`config.mk`:
```
export PLATFORM = asap7
export DESIGN_NAME = uart_rx_oversampler
export DESIGN_NICKNAME = d
export VERILOG_FILES = /design/src/rtl/uart_pkg.sv /design/src/rtl/uart_baud_tick_gen.sv /design/src/rtl/uart_rx_oversampler.sv
export SDC_FILE = /design/constraint.sdc
export NUM_CORES = 1
export LEC_CHECK = 0
export BUFFER_PORTS_ARGS = -buffer_cell BUFx2_ASAP7_75t_R
export CAP_MARGIN = 40
export CORE_MARGIN = 2.5
export CORE_UTILIZATION = 28
export CORNER = TC
export CTS_CLUSTER_DIAMETER = 20
export CTS_CLUSTER_SIZE = 8
export DETAILED_ROUTE_END_ITERATION = 8
export PLACE_DENSITY_LB_ADDON = 0.12
export SYNTH_ARGS = -nofsm -noshare
export SYNTH_HDL_FRONTEND = slang
export SYNTH_HIERARCHICAL = 1
export SYNTH_MINIMUM_KEEP_SIZE = 0
export SYNTH_SLANG_ARGS = --single-unit
```
`constraint.sdc`:
```
# times in ps, capacitances in fF
create_clock -name PCLK -period 755 [get_ports PCLK]
set_input_delay 151 -clock PCLK [delete_from_list [all_inputs] [get_ports PCLK]]
set_output_delay 151 -clock PCLK [all_outputs]
set_load 1 [all_outputs]
```
`src/rtl/uart_pkg.sv`:
```
`default_nettype none
// ============================================================================
// Module      : uart_pkg
// Description : Shared constants for the UART receive/transmit front ends:
//               FSM state encoding, oversampling constants, majority voter.
//               Optional macro UART_RX_PARITY_EN adds the PARITY state.
// Revision    : 1.0 - initial release
// ============================================================================
package uart_pkg;

    localparam int c_OVERSAMPLE  = 16;
    localparam int c_SAMPLE_MID  = 9;
    localparam int c_LAST_SAMPLE = 15;

`ifdef UART_RX_PARITY_EN
    localparam int c_STATE_W = 3;
`else
    localparam int c_STATE_W = 2;
`endif

    localparam logic [c_STATE_W-1:0] c_ST_IDLE  = c_STATE_W'(0);
    localparam logic [c_STATE_W-1:0] c_ST_START = c_STATE_W'(1);
    localparam logic [c_STATE_W-1:0] c_ST_DATA  = c_STATE_W'(2);
    localparam logic [c_STATE_W-1:0] c_ST_STOP  = c_STATE_W'(3);
`ifdef UART_RX_PARITY_EN
    localparam logic [c_STATE_W-1:0] c_ST_PARITY = c_STATE_W'(4);
`endif

    // Majority of three samples
    function automatic logic maj3(input logic [2:0] v);
        return (v[0] & v[1]) | (v[0] & v[2]) | (v[1] & v[2]);
    endfunction

endpackage
`default_nettype wire

```
`src/rtl/uart_baud_tick_gen.sv`:
```
`default_nettype none
// ============================================================================
// Module      : uart_baud_tick_gen
// Description : Oversample tick generator. Emits a one-cycle tick every
//               max(div,1) PCLK cycles; clr restarts the count so the tick
//               phase can be aligned to an external event.
// Revision    : 1.0 - initial release
// ============================================================================
module uart_baud_tick_gen #(
    parameter int DIV_WIDTH = 16
) (
    input  logic                 PCLK,
    input  logic                 PRESET,
    input  logic                 clr,
    input  logic [DIV_WIDTH-1:0] div,
    output logic                 tick
);

    logic [DIV_WIDTH-1:0] r_div_cnt;
    logic [DIV_WIDTH-1:0] w_div_max;

    // Terminal count; a divisor of zero behaves as one
    always_comb begin
        w_div_max = '0;
        if (div != '0) begin
            w_div_max = div - DIV_WIDTH'(1);
        end
    end

    // >= so a divisor lowered mid-count wraps at once instead of overrunning
    assign tick = (r_div_cnt >= w_div_max);

    // Divider counter, restarted by reset or clr
    always_ff @(posedge PCLK) begin
        if (PRESET || clr) begin
            r_div_cnt <= '0;
        end else if (tick) begin
            r_div_cnt <= '0;
        end else begin
            r_div_cnt <= r_div_cnt + DIV_WIDTH'(1);
        end
    end

endmodule
`default_nettype wire

```
`src/rtl/uart_rx_oversampler.sv`:
```
`default_nettype none
// ============================================================================
// Module      : uart_rx_oversampler
// Description : UART receive front end. 2-FF input synchronizer, falling-edge
//               start detection, 16x oversampling with a 3-sample mid-bit
//               majority vote, LSB-first deserialisation, framing check.
//               Macro UART_RX_PARITY_EN adds a parity bit (parity_odd,
//               rx_parity_err) between the data and stop bits.
// Revision    : 1.0 - initial release
// ============================================================================
module uart_rx_oversampler
    import uart_pkg::*;
#(
    parameter int DATA_BITS  = 8,
    parameter int DIV_WIDTH  = 16,
    parameter int OVERSAMPLE = c_OVERSAMPLE
) (
    input  logic                 PCLK,
    input  logic                 PRESET,
`ifdef UART_RX_PARITY_EN
    input  logic                 parity_odd,
    output logic                 rx_parity_err,
`endif
    input  logic                 rx_en,
    input  logic                 rx_rst,
    input  logic [DIV_WIDTH-1:0] baud_div,
    input  logic                 rx_serial,
    output logic [DATA_BITS-1:0] rx_data,
    output logic                 rx_done,
    output logic                 rx_busy,
    output logic                 rx_error
);

    localparam int                c_OS_W     = $clog2(OVERSAMPLE);
    localparam logic [c_OS_W-1:0] c_OS_FIRST = c_OS_W'(c_SAMPLE_MID - 2);
    localparam logic [c_OS_W-1:0] c_OS_MID   = c_OS_W'(c_SAMPLE_MID);
    localparam logic [c_OS_W-1:0] c_OS_LAST  = c_OS_W'(c_LAST_SAMPLE);
    localparam logic [3:0]        c_BIT_LAST = 4'(DATA_BITS - 1);
`ifdef UART_RX_PARITY_EN
    localparam logic [c_STATE_W-1:0] c_ST_AFTER_DATA = c_ST_PARITY;
`else
    localparam logic [c_STATE_W-1:0] c_ST_AFTER_DATA = c_ST_STOP;
`endif

    logic                 r_sync_0;
    logic                 r_rx_s;
    logic                 r_rx_s_d;
    logic [c_STATE_W-1:0] r_state;
    logic [c_STATE_W-1:0] w_state_nxt;
    logic [c_OS_W-1:0]    r_os_cnt;
    logic [3:0]           r_bit_cnt;
    logic [1:0]           r_vote;
    logic [DATA_BITS-1:0] r_shift;
    logic [DATA_BITS-1:0] r_data;
    logic                 r_done;
    logic                 r_error;
    logic                 w_tick;
    logic                 w_start_det;
    logic                 w_mid;
    logic                 w_last;
    logic                 w_window;
    logic                 w_bit;
`ifdef UART_RX_PARITY_EN
    logic                 r_parity_err;
`endif

    // Oversample tick source; restarted at the start edge for phase alignment
    uart_baud_tick_gen #(
        .DIV_WIDTH (DIV_WIDTH)
    ) u_tick_gen (
        .PCLK   (PCLK),
        .PRESET (PRESET),
        .clr    (rx_rst || w_start_det),
        .div    (baud_div),
        .tick   (w_tick)
    );

    // Two-flop synchronizer plus one delay stage for edge detection; idles high
    always_ff @(posedge PCLK) begin
        if (PRESET || rx_rst) begin
            r_sync_0 <= 1'b1;
            r_rx_s   <= 1'b1;
            r_rx_s_d <= 1'b1;
        end else begin
            r_sync_0 <= rx_serial;
            r_rx_s   <= r_sync_0;
            r_rx_s_d <= r_rx_s;
        end
    end

    // The vote register keeps samples 7 and 8; sample 9 is the live rx_s,
    // so the bit decision is ready on the mid-bit tick itself
    assign w_bit    = maj3({r_vote, r_rx_s});
    assign w_mid    = w_tick && (r_os_cnt == c_OS_MID);
    assign w_last   = w_tick && (r_os_cnt == c_OS_LAST);
    assign w_window = w_tick && (r_os_cnt >= c_OS_FIRST) && (r_os_cnt < c_OS_MID);

    // FSM state register
    always_ff @(posedge PCLK) begin
        if (PRESET || rx_rst) begin
            r_state <= c_ST_IDLE;
        end else begin
            r_state <= w_state_nxt;
        end
    end

    // FSM next state and start detection
    always_comb begin
        w_state_nxt = r_state;
        w_start_det = 1'b0;
        case (r_state)
            c_ST_IDLE: begin
                if (rx_en && r_rx_s_d && !r_rx_s) begin
                    w_start_det = 1'b1;
                    w_state_nxt = c_ST_START;
                end
            end
            c_ST_START: begin
                if (w_mid && w_bit) begin
                    w_state_nxt = c_ST_IDLE;
                end else if (w_last) begin
                    w_state_nxt = c_ST_DATA;
                end
            end
            c_ST_DATA: begin
                if (w_last && (r_bit_cnt == c_BIT_LAST)) begin
                    w_state_nxt = c_ST_AFTER_DATA;
                end
            end
`ifdef UART_RX_PARITY_EN
            c_ST_PARITY: begin
                if (w_last) begin
                    w_state_nxt = c_ST_STOP;
                end
            end
`endif
            c_ST_STOP: begin
                // Leaving at mid stop bit leaves half a bit of slack for the next start
                if (w_mid) begin
                    w_state_nxt = c_ST_IDLE;
                end
            end
            default: begin
                w_state_nxt = c_ST_IDLE;
            end
        endcase
        // Disabling the receiver aborts any frame in progress
        if (!rx_en) begin
            w_state_nxt = c_ST_IDLE;
        end
    end

    // Counters, vote window, shift register and status outputs
    always_ff @(posedge PCLK) begin
        if (PRESET || rx_rst) begin
            r_os_cnt     <= '0;
            r_bit_cnt    <= '0;
            r_vote       <= '0;
            r_shift      <= '0;
            r_data       <= '0;
            r_done       <= 1'b0;
            r_error      <= 1'b0;
`ifdef UART_RX_PARITY_EN
            r_parity_err <= 1'b0;
`endif
        end else begin
            r_done <= 1'b0;

            if (w_start_det) begin
                r_os_cnt     <= '0;
                r_bit_cnt    <= '0;
                r_error      <= 1'b0;
`ifdef UART_RX_PARITY_EN
                r_parity_err <= 1'b0;
`endif
            end else if (w_tick) begin
                r_os_cnt <= r_os_cnt + c_OS_W'(1);
            end

            if (w_window) begin
                r_vote <= {r_vote[0], r_rx_s};
            end

            // Gated by rx_en so an abort in the same cycle never completes a frame
            if (rx_en) begin
                if ((r_state == c_ST_DATA) && w_mid) begin
                    r_shift <= {w_bit, r_shift[DATA_BITS-1:1]};
                end
                if ((r_state == c_ST_DATA) && w_last && (r_bit_cnt != c_BIT_LAST)) begin
                    r_bit_cnt <= r_bit_cnt + 4'd1;
                end
`ifdef UART_RX_PARITY_EN
                if ((r_state == c_ST_PARITY) && w_mid) begin
                    if (w_bit != ((^r_shift) ^ parity_odd)) begin
                        r_parity_err <= 1'b1;
                    end
                end
`endif
                if ((r_state == c_ST_STOP) && w_mid) begin
                    if (w_bit) begin
                        r_data <= r_shift;
                        r_done <= 1'b1;
                    end else begin
                        r_error <= 1'b1;
                    end
                end
            end
        end
    end

    assign rx_data  = r_data;
    assign rx_done  = r_done;
    assign rx_busy  = (r_state != c_ST_IDLE);
    assign rx_error = r_error;
`ifdef UART_RX_PARITY_EN
    assign rx_parity_err = r_parity_err;
`endif

endmodule
`default_nettype wire
```
==> metrics.md, run 1 <==
| Metric | Value |
|---|---|
| Status | `finished, final reports clean` |
| Crit path DAT | `649 ps` |
| Worst Setup EP | `rx_data[4]` |
| I/O pin total | `32` |
| RD Place Congestion | `approximately 0.53` |
| Max-Cap Viols | `0` |
| Total GRT Usage | `0.03357` |
| Flops & latches, synth | `49` |
| Least-Margin Pin Slew | `156.4 ps` |
| # H-tree levels | `2` |
| CTS buffer count | `5` |
| Ys async rst share | `0` |
| CTS Hold Bufs | `0` |
| Final-stage net count | `438` |
| Sw Ratio | `0.2793` |
| M2 Wirelength | `447 um` |
| Worst vdd ir | `around 0.74 mV` |
| Sequence of cells on the critical path | `BUFx2 > OR4x1 > OR4x1 > XNOR2x2 > AO21x1 > AND4x1 > AO211x2 > AO32x1 > AND5x2 > AND4x1 > OA211x2` |
| Synth-to-Final Area Change | `7.468%` |
| Count of different cell masters after synthesis | `42` |
| R2r startpoint | `u_tick_gen/r_div_cnt[7]` |
| Fillers | `roughly 850` |
| I/O Buffers | `31` |
| Sink Count | `49` |
| Full die area | `about 330 um^2` |
| Period utilisation layout | `0.7960` |
| First-pass GRT wire length | `1.509 mm` |
| Tmin final | `roughly 600 ps` |
| Clk pwr share | `0.329` |
| Via/cell ratio | `about 6.6` |
| Syn_nets | `421` |
| Vias in the first global route | `~3100` |
| Register-to-register setup slack | `between 200 and 300 ps` |
| CTS resizes | `0` |
| Yosys warning count | `33` |
| Most common cell after layout, fill and taps aside | `DFFHQNx1` |
| Number of diodes | `0` |
| Hold Path Stages | `1` |
| WP data required | `803 ps` |
| Setup crit start kind | `input port` |
| Core ar. | `171.5 um^2` |
| DR WL M4 | `roughly 42 um` |
| Comb pwr share | `0.106` |
| CP peak stage delay | `89 ps` |
| Chip Height | `approximately 18 um` |
| RSZ-0062 raised after global routing | `no` |
| Chip Width | `~18 um` |
| Drt total wl | `about 930 um` |
| Sequential power share | `0.565` |
| Antenna viol nets, final | `0` |
| Clock transition at the registers of the reported paths | `32 ps` |
| Setup bufs post-CTS | `0` |
| CP startpoint | `baud_div[5]` |
| Setup TNS | `0 ps` |
| Grt ovf | `0` |
| Final Hold Vio Count | `0` |
| Sequential-to-total area share from yosys stat | `0.2893` |
| Worst clock skew | `roughly 4.7 ps` |
| CTS root buf | `BUFx4` |
| Initial Util | `0.2881` |
| R2r endpoint | `rx_data[4]` |
| Prevailing post-synth register cell | `DFFHQNx1` |
| Cell-internal power | `slightly below 100 uW` |
| Util after Layout | `0.3096` |
| Count of pins over their slew limit | `0` |
| Share of layout cells above drive strength 1 | `0.3206` |
| Largest net degree at the start of global routing | `27` |
| Detail Placement HPWL | `a little over 700 um` |
| R2R depth | `9` |
| Via count | `about 3400` |
| Setup crit end kind | `flop` |
| Fmax | `~1700 MHz` |
| PwrDens | `approximately 2600 mW/mm^2` |
| Initial DRC count | `83` |
| Switch Pwr | `37.99 uW` |
| # rows | `48` |
| Max-slew headroom | `0.5111` |
| WL M3 | `approximately 420 um` |
| Leak Pwr | `around 0.048 uW` |
| Worst Setup Path Type | `in2reg` |
| Biggest fanout along the worst timing path | `17` |
| Setup violations, final | `0` |
| Slowest cell on the critical path | `AND4x1` |
| Commonest cells after routing, fill and taps aside | `DFFHQNx1, INVx1, NAND2x1, OR3x1, BUFx2` |
| CTS tree | `built` |
| Bufs on Longest Clock Path | `2` |
| DRT Pass-1 Iters | `4` |
| Avg Inst Size Synth | `between 0.1 and 0.15 um^2` |
| Syn Inst Count | `400` |
| Post-synthesis cell area | `just under 50 um^2` |
| Worst skew pair latency | `around 61 ps` |
| # DRC | `0` |
| Drt wl/cell | `roughly 1.8 um` |
| Hold Crit Class | `reg2reg` |
[layout make-up]
cell class              count  area [um^2]  share of cell area
flip-flops and latches     49        14.29              0.2692
clock buffers               5       0.5103            0.009613
inverters                  49        2.172             0.04092
clock inverters             3       0.7727             0.01456
repair buffers             34        2.522             0.04751
well taps                  96        2.799             0.05273
multi-input cells         278        30.02              0.5655
[kinds of logic (layout without fill, tap and decap cells)]
group           after synthesis  in the layout  synth area share
fa+ha+maj                     1              1          0.002952
buf+inv                      73             91            0.1030
compound gates               94             94            0.2199
flops                        49             49            0.2893
xor+xnor                     18             18           0.05844
simple gates                165            165            0.3264
[critical path: cells and delay by family]
family / cells / cell delay [ps]
compound gates: 4 / 133
xor+xnor: 1 / 41
buf+inv: 1 / 25
simple gates: 5 / 291
[worst min-delay path by stage]
stage,from,endpoint,slack (ps)
after global placement,r_sync_0,r_rx_s,48
after CTS,r_sync_0,r_rx_s,46
after detailed placement,r_sync_0,r_rx_s,47
after global routing,r_sync_0,r_rx_s,48
final,r_sync_0,r_rx_s,46
after floorplan,r_sync_0,r_rx_s,46
[Yosys cell counts, types with 2 or more instances]
library cell	n	area, um^2
DFFHQNx1	49	14.29
INVx1	48	2.100
NAND2x1	36	3.149
OR3x1	36	3.149
OA211x2	23	2.683
NOR2x1	21	1.837
AO21x1	19	1.662
OA21x2	15	1.531
XNOR2x2	14	2.245
AND2x2	12	1.050
AND3x1	12	1.050
OR4x1	12	1.225
BUFx2	11	0.8019
OAI21x1	11	1.283
BUFx6f	9	1.312
NOR2x2	9	1.312
OR5x1	8	0.9331
AO32x1	7	0.8165
AOI21x1	6	0.6998
OR2x2	5	0.4374
AND4x1	4	0.4082
XOR2x2	4	0.6415
NAND3x1	3	0.4811
OAI22x1	3	0.4374
AND4x2	2	0.2333
AO221x1	2	0.2916
AOI211x1	2	0.3499
BUFx12f	2	0.5249
NOR3x1	2	0.3208
[metal layers]
| layer | vias up | global-route usage | share of wire |
|---|---|---|---|
| M1 | 1429 | - | - |
| M2 | 1818 | 0.08232 | 0.48 |
| M3 | 95 | 0.06132 | 0.44 |
| M4 | 26 | 0.009907 | 0.045 |
| M5 | 0 | 0.009463 | 0.030 |
| M6 | 0 | 0 | 0 |
| M7 | - | 0 | 0 |
[power by group through the flow]
stage | sequential, uW | combinational, uW | clock, uW
final | 76.8 | 14.5 | 44.8
after global routing | 76.8 | 15.2 | 48.9
after CTS | 76.8 | 14.5 | 46.8
after detailed placement | 80.2 | 14.5 | 0
after global placement | 80.2 | 14.5 | 0
after floorplan | 80.2 | 11.0 | 0
[through the flow]
step | worst slack, ps | cells | hold WS [ps] | total power (uW) | cell area (um^2)
final | 154.0 | 514 | 45.96 | 136.0 | 53.09
after global routing | 138.3 | 514 | 47.63 | 140.9 | 53.09
after CTS | 151.1 | 514 | 46.31 | 138.1 | 53.09
after detailed placement | 80.62 | 506 | 47.06 | 94.71 | 51.80
after global placement | 82.92 | 506 | 47.93 | 94.77 | 51.80
after floorplan | 114.8 | 400 | 45.68 | 91.23 | 49.40
[registers in the layout, summed over array words and instances (netlist names)]
name / cells
r_vote: 2
r_bit_cnt: 4
r_sync_0: 1
u_tick_gen/r_div_cnt: 16
r_rx_s: 1
rx_error: 1
rx_done: 1
r_os_cnt: 4
r_rx_s_d: 1
rx_data: 8
r_shift: 8
r_state: 2
No activity file was read; power rests on OpenSTA's default activity.
==> inputs of run 2 (changes only) <==
==> constraint.sdc (replaced) <==
# times in ps, capacitances in fF
create_clock -name PCLK -period 608 [get_ports PCLK]
set_input_delay 121.6 -clock PCLK [delete_from_list [all_inputs] [get_ports PCLK]]
set_output_delay 121.6 -clock PCLK [all_outputs]
set_load 1 [all_outputs]
==> run 2 against run 1 <==
Net effect: setup slack lost 78 ps; count of clock-buffer cells in the layout did not move; sequential share of layout area down 0.32 points; non-clock buffer count rose by 6; critical path type unchanged.
==> metrics.md, run 2 (synthesized netlist as in run 1, its figures left out) <==
| Metric | Value |
|---|---|
| CTS buffer count | `5` |
| Max-Cap Viols | `0` |
| Biggest fanout along the worst timing path | `6` |
| Max-slew headroom | `0.5015` |
| Number of diodes | `0` |
| Bufs on Longest Clock Path | `2` |
| Crit path DAT | `slightly below 600 ps` |
| # rows | `48` |
| CP startpoint | `baud_div[2]` |
| Final Hold Vio Count | `0` |
| Grt ovf | `0` |
| # H-tree levels | `2` |
| Core ar. | `roughly 170 um^2` |
| Via/cell ratio | `approximately 6.6` |
| Chip Width | `around 18 um` |
| Final total power | `approximately 170 uW` |
| Setup bufs post-CTS | `0` |
| CTS Hold Bufs | `0` |
| I/O pin total | `32` |
| Most common cell after layout, fill and taps aside | `DFFHQNx1` |
| I/O Buffers | `31` |
| Period utilisation layout | `0.8748` |
| Setup TNS | `0 ps` |
| RSZ-0062 raised after global routing | `no` |
| Detail Placement HPWL | `just over 700 um` |
| R2R depth | `11` |
| First-pass GRT wire length | `between 1.5 and 2 mm` |
| R2r startpoint | `u_tick_gen/r_div_cnt[7]` |
| Hold Crit Class | `reg2reg` |
| Setup crit start kind | `input port` |
| Dpl cell area | `about 52 um^2` |
| Initial Util | `0.2881` |
| WP data required | `about 660 ps` |
| Sequence of cells on the critical path | `BUFx2 > OR4x1 > OR4x1 > OR4x1 > AO32x1 > AOI21x1 > AND3x1 > AO32x1 > INVx1 > OR5x2 > OA21x2 > OAI21x1 > OA211x2` |
| Initial DRC count | `between 50 and 60` |
| Largest net degree at the start of global routing | `27` |
| Worst path top cell family by delay | `simple AND/OR/NAND/NOR gates` |
| Most used cell, CP | `OR4x1` |
| Chip Height | `between 15 and 20 um` |
| Register-to-register setup slack | `between 100 and 150 ps` |
| Sink Count | `~50` |
| CTS resizes | `0` |
| DRT Pass-1 Iters | `3` |
| Final-stage net count | `~440` |
| Leak Pwr | `approximately 0.049 uW` |
| Share of layout cells above drive strength 1 | `0.3302` |
| Total GRT Usage | `0.03436` |
| Vias in the first global route | `roughly 3300` |
| Slowest cell on the critical path | `OR4x1` |
| Commonest cells after routing, fill and taps aside | `DFFHQNx1, INVx1, NAND2x1, OR3x1, BUFx2` |
| Crit path depth | `13` |
| Worst vdd ir | `around 1.1 mV` |
| Worst Setup EP | `r_state[0]` |
| CP peak stage delay | `60 ps` |
| Drt wl/cell | `~1.8 um` |
| Worst Setup Path Type | `in2reg` |
| R2r endpoint | `r_state[0]` |
| Via count | `roughly 3500` |
| Worst skew pair latency | `62 ps` |
| Drt total wl | `about 940 um` |
| Max FFs per register | `16` |
| Count of pins over their slew limit | `0` |
| CTS root buf | `BUFx4` |
| Worst clock skew | `around 5.3 ps` |
| Full die area | `about 330 um^2` |
| Tmin final | `531.9 ps` |
| PwrDens | `between 3000 and 4000 mW/mm^2` |
| Setup crit end kind | `flop` |
| CTS tree | `built` |
| # DRC | `0` |
| Status | `finished, final reports clean` |
| Setup violations, final | `0` |
| Synth-to-Final Area Change | `8.766%` |
| Clock transition at the registers of the reported paths | `around 31 ps` |
| Hold Path Stages | `1` |
| Design area | `between 50 and 60 um^2` |
| RD Place Congestion | `between 0.5 and 0.6` |
| Antenna viol nets, final | `0` |
| Reg with most FFs | `u_tick_gen/r_div_cnt` |
| Fmax | `between 1500 and 2000 MHz` |
| Least-Margin Pin Slew | `roughly 160 ps` |
| Crit path buffers/inverters | `2` |
==> run 2: worst min path at each step <==
| stage | from | end |
|---|---|---|
| 6_report | r_sync_0 | r_rx_s |
| 5_1_grt | r_sync_0 | r_rx_s |
| 4_1_cts | r_sync_0 | r_rx_s |
| 3_5_place_dp | r_sync_0 | r_rx_s |
| 3_3_place_gp | r_sync_0 | r_rx_s |
| 2_1_floorplan | r_sync_0 | r_rx_s |
==> run 2: area by class of cell <==
| class | instances | area [um^2] |
|---|---|---|
| sequential | 49 | 14.29 |
| tap | 96 | 2.799 |
| fill | 826 | 117.7 |
| clock inverter | 3 | 0.7727 |
| clock buffer | 5 | 0.5103 |
| multi-input combinational | 278 | 30.02 |
| timing repair buffer | 40 | 3.164 |
| inverter | 49 | 2.172 |
==> run 2: layer usage <==
layer | GRT usage | wire (um)
M2 | 0.07894 | 425
M6 | 0 | 0
M3 | 0.06395 | 435
M7 | 0 | 0
M5 | 0.01112 | 32
M4 | 0.01325 | 50
==> run 2: where the power goes <==
part	leakage (uW)	switching (uW)	total, uW	internal, uW
clock network	0.00104	36.9	55.8	18.9
logic	0.0371	10.2	18.6	8.31
registers	0.0107	0.479	95.4	94.9
total	0.0488	47.6	170	122
==> run 2: per-stage QoR <==
| stage | setup slack (ps) | hold WS (ps) | instances | utilization |
|---|---|---|---|---|
| finish | 76.15 | 45.29 | 520 | 0.3134 |
| detailed placement | 8.714 | 46.58 | 512 | 0.3059 |
| global route | 66.61 | 47.82 | 520 | 0.3134 |
| floorplan | 0.9746 | 45.68 | 400 | - |
| global placement | 10.66 | 46.71 | 512 | 0.3059 |
| CTS | 80.21 | 45.74 | 520 | 0.3134 |
==> inputs of run 3 (changes only) <==
--- a/config.mk
+++ b/config.mk
@@ -14,6 +14,7 @@
 export CTS_CLUSTER_SIZE = 8
 export DETAILED_ROUTE_END_ITERATION = 8
 export PLACE_DENSITY_LB_ADDON = 0.12
+export RECOVER_POWER = 100
 export SYNTH_ARGS = -nofsm -noshare
 export SYNTH_HDL_FRONTEND = slang
 export SYNTH_HIERARCHICAL = 1
==> constraint.sdc (replaced) <==
# times in ps, capacitances in fF
create_clock -name PCLK -period 530 [get_ports PCLK]
set_input_delay 106 -clock PCLK [delete_from_list [all_inputs] [get_ports PCLK]]
set_output_delay 106 -clock PCLK [all_outputs]
set_load 1 [all_outputs]
==> run 3 against run 2 <==
Net effect: clock skew increased by 0.22 ps; worst hold slack improved by 0.44 ps; sequential power increased by 14%; sequential share of layout area decreased by 0.96 points; critical endpoint is now rx_data[7]; count of clock-buffer cells in the layout unchanged; non-clock buffer count increased by 23; global-route usage about the same; clock power increased by 15%; design area increased by 3.7%; via count increased by 1.7%; register-to-register slack got worse by 63 ps.
==> metrics.md, run 3 (synthesized netlist as in run 1, its figures left out) <==
| Metric | Value |
|---|---|
| Setup TNS | `0 ps` |
| CTS buffer count | `5` |
| Chip Height | `~18 um` |
| CTS resizes | `0` |
| Clock transition at the registers of the reported paths | `between 30 and 40 ps` |
| Least-Margin Pin Slew | `about 150 ps` |
| Share of layout cells above drive strength 1 | `0.3669` |
| Setup bufs post-CTS | `0` |
| Synth-to-Final Area Change | `12.84%` |
| Total GRT Usage | `0.03404` |
| PwrDens | `around 3500 mW/mm^2` |
| I/O Buffers | `31` |
| Grt ovf | `0` |
| CTS tree | `built` |
| Most used cell, CP | `OR4x1` |
| # DRC | `0` |
| Final-stage net count | `~470` |
| Worst clock skew | `5.494 ps` |
| CP peak stage delay | `~60 ps` |
| Drt total wl | `957 um` |
| Number of diodes | `0` |
| Reg with most FFs | `u_tick_gen/r_div_cnt` |
| Crit path DAT | `552 ps` |
| Leak Pwr | `0.05241 uW` |
| CTS Hold Bufs | `0` |
| Setup crit start kind | `input port` |
| Chip Width | `between 15 and 20 um` |
| Worst Setup Path Type | `in2reg` |
| Final Hold Vio Count | `0` |
| First-pass GRT wire length | `1.540 mm` |
| CTS root buf | `BUFx4` |
| Dpl cell area | `roughly 55 um^2` |
| Util after Layout | `0.3251` |
| Max FFs per register | `16` |
| Vias in the first global route | `roughly 3200` |
| Initial DRC count | `about 70` |
| Biggest fanout along the worst timing path | `17` |
| Antenna viol nets, final | `0` |
| Tmin final | `about 500 ps` |
| Worst vdd ir | `between 1 and 1.5 mV` |
| Count of pins over their slew limit | `0` |
| Initial Util | `0.2881` |
| Status | `finished, final reports clean` |
| Cell-internal power | `about 140 uW` |
| Sink Count | `about 50` |
| Setup crit end kind | `flop` |
| Sequence of cells on the critical path | `BUFx2 > OR4x1 > OR4x1 > OR4x1 > AO32x1 > AOI21x1 > AND3x1 > AO32x1 > AND5x1 > AND4x1 > BUFx6f > NAND2x1 > OA211x2` |
| Via/cell ratio | `6.464` |
| Via count | `between 3000 and 4000` |
| Sequential power share | `0.555` |
| # H-tree levels | `2` |
| Commonest cells after routing, fill and taps aside | `DFFHQNx1, INVx1, OR3x1, BUFx2, NAND2x1` |
| Max-Cap Viols | `0` |
| # rows | `between 40 and 50` |
| Detail Placement HPWL | `~750 um` |
| Switch Pwr | `around 55 uW` |
| Period utilisation layout | `0.9364` |
| Fmax | `between 2000 and 2500 MHz` |
| Drt wl/cell | `roughly 1.8 um` |
| Hold_ws | `approximately 46 ps` |
| Largest net degree at the start of global routing | `27` |
| Most common cell after layout, fill and taps aside | `DFFHQNx1` |
| Worst skew pair latency | `just over 60 ps` |
| Setup violations, final | `0` |
| WP data required | `586 ps` |
| Bufs on Longest Clock Path | `2` |
| RD Place Congestion | `a little over 0.5` |
| Max-slew headroom | `0.5198` |
| Sw Ratio | `0.2784` |
| DRT Pass-1 Iters | `3` |
| Comb pwr share | `0.121` |
| Full die area | `334.2 um^2` |
| Slowest cell on the critical path | `OR4x1` |
| I/O pin total | `32` |
| Design area | `roughly 56 um^2` |
| Core ar. | `approximately 170 um^2` |
| Fillers | `between 800 and 900` |
| Hold Crit Class | `reg2reg` |
| Clk pwr share | `0.324` |
| RSZ-0062 raised after global routing | `no` |
-- run 3: cell count changes in the layout (fill, tap and decap cells not counted), sizes merged --
cell and delta:
BUF +23
-- run 3: worst paths after layout --
| kind | from | end | slack, ps | cells after the start |
|---|---|---|---|---|
| max | baud_div[3] | rx_data[7] | 34 | 13 |
| min | r_sync_0 | r_rx_s | 46 | 1 |
| max reg2reg | u_tick_gen/r_div_cnt[7] | rx_data[7] | 77 | 11 |
| min reg2reg | r_sync_0 | r_rx_s | 46 | 1 |
-- run 3: cell type report --
type | count | area, um^2 | share of cell area
inverters | 49 | 2.172 | 0.03897
clock buffers | 5 | 0.5103 | 0.009155
multi-input cells | 278 | 29.96 | 0.5375
clock inverters | 3 | 0.7727 | 0.01386
well taps | 96 | 2.799 | 0.05022
repair buffers | 63 | 5.234 | 0.09391
flip-flops and latches | 49 | 14.29 | 0.2563
-- run 3: per-layer routing --
layer  track usage  vias up  wire (um)
M7               0        -          0
M6               0        0          0
M5         0.01041        0         33
M4        0.009561       24         46
M3         0.06053      113        417
M2         0.08508     1886        460
M1               -     1487          -
-- run 3: power groups by stage --
| stage | Combinational (uW) | Clock [uW] | Sequential (uW) |
|---|---|---|---|
| 2_1_floorplan | 16.0 | 0 | 114 |
| 3_3_place_gp | 24.0 | 0 | 114 |
| 3_5_place_dp | 24.0 | 0 | 114 |
| 4_1_cts | 24.1 | 65.9 | 109 |
| 5_1_grt | 25.2 | 69.3 | 109 |
| 6_report | 23.8 | 63.9 | 109 |
-- run 3: through the flow --
step	setup WS (ps)	total power, uW	std cells
finish	33.70	197.1	543
global route	23.56	203.8	543
CTS	35.02	199.4	543
detailed placement	-33.43	138.3	535
global placement	-30.97	138.4	535
floorplan	-57.19	130.2	400
-- run 3: critical path, delay by kind of cell --
kind | cells | cell delay [ps]
AND/OR/NAND/NOR | 7 | 271
AO/OA/AOI/OAI | 4 | 126
buffers and inverters | 2 | 44
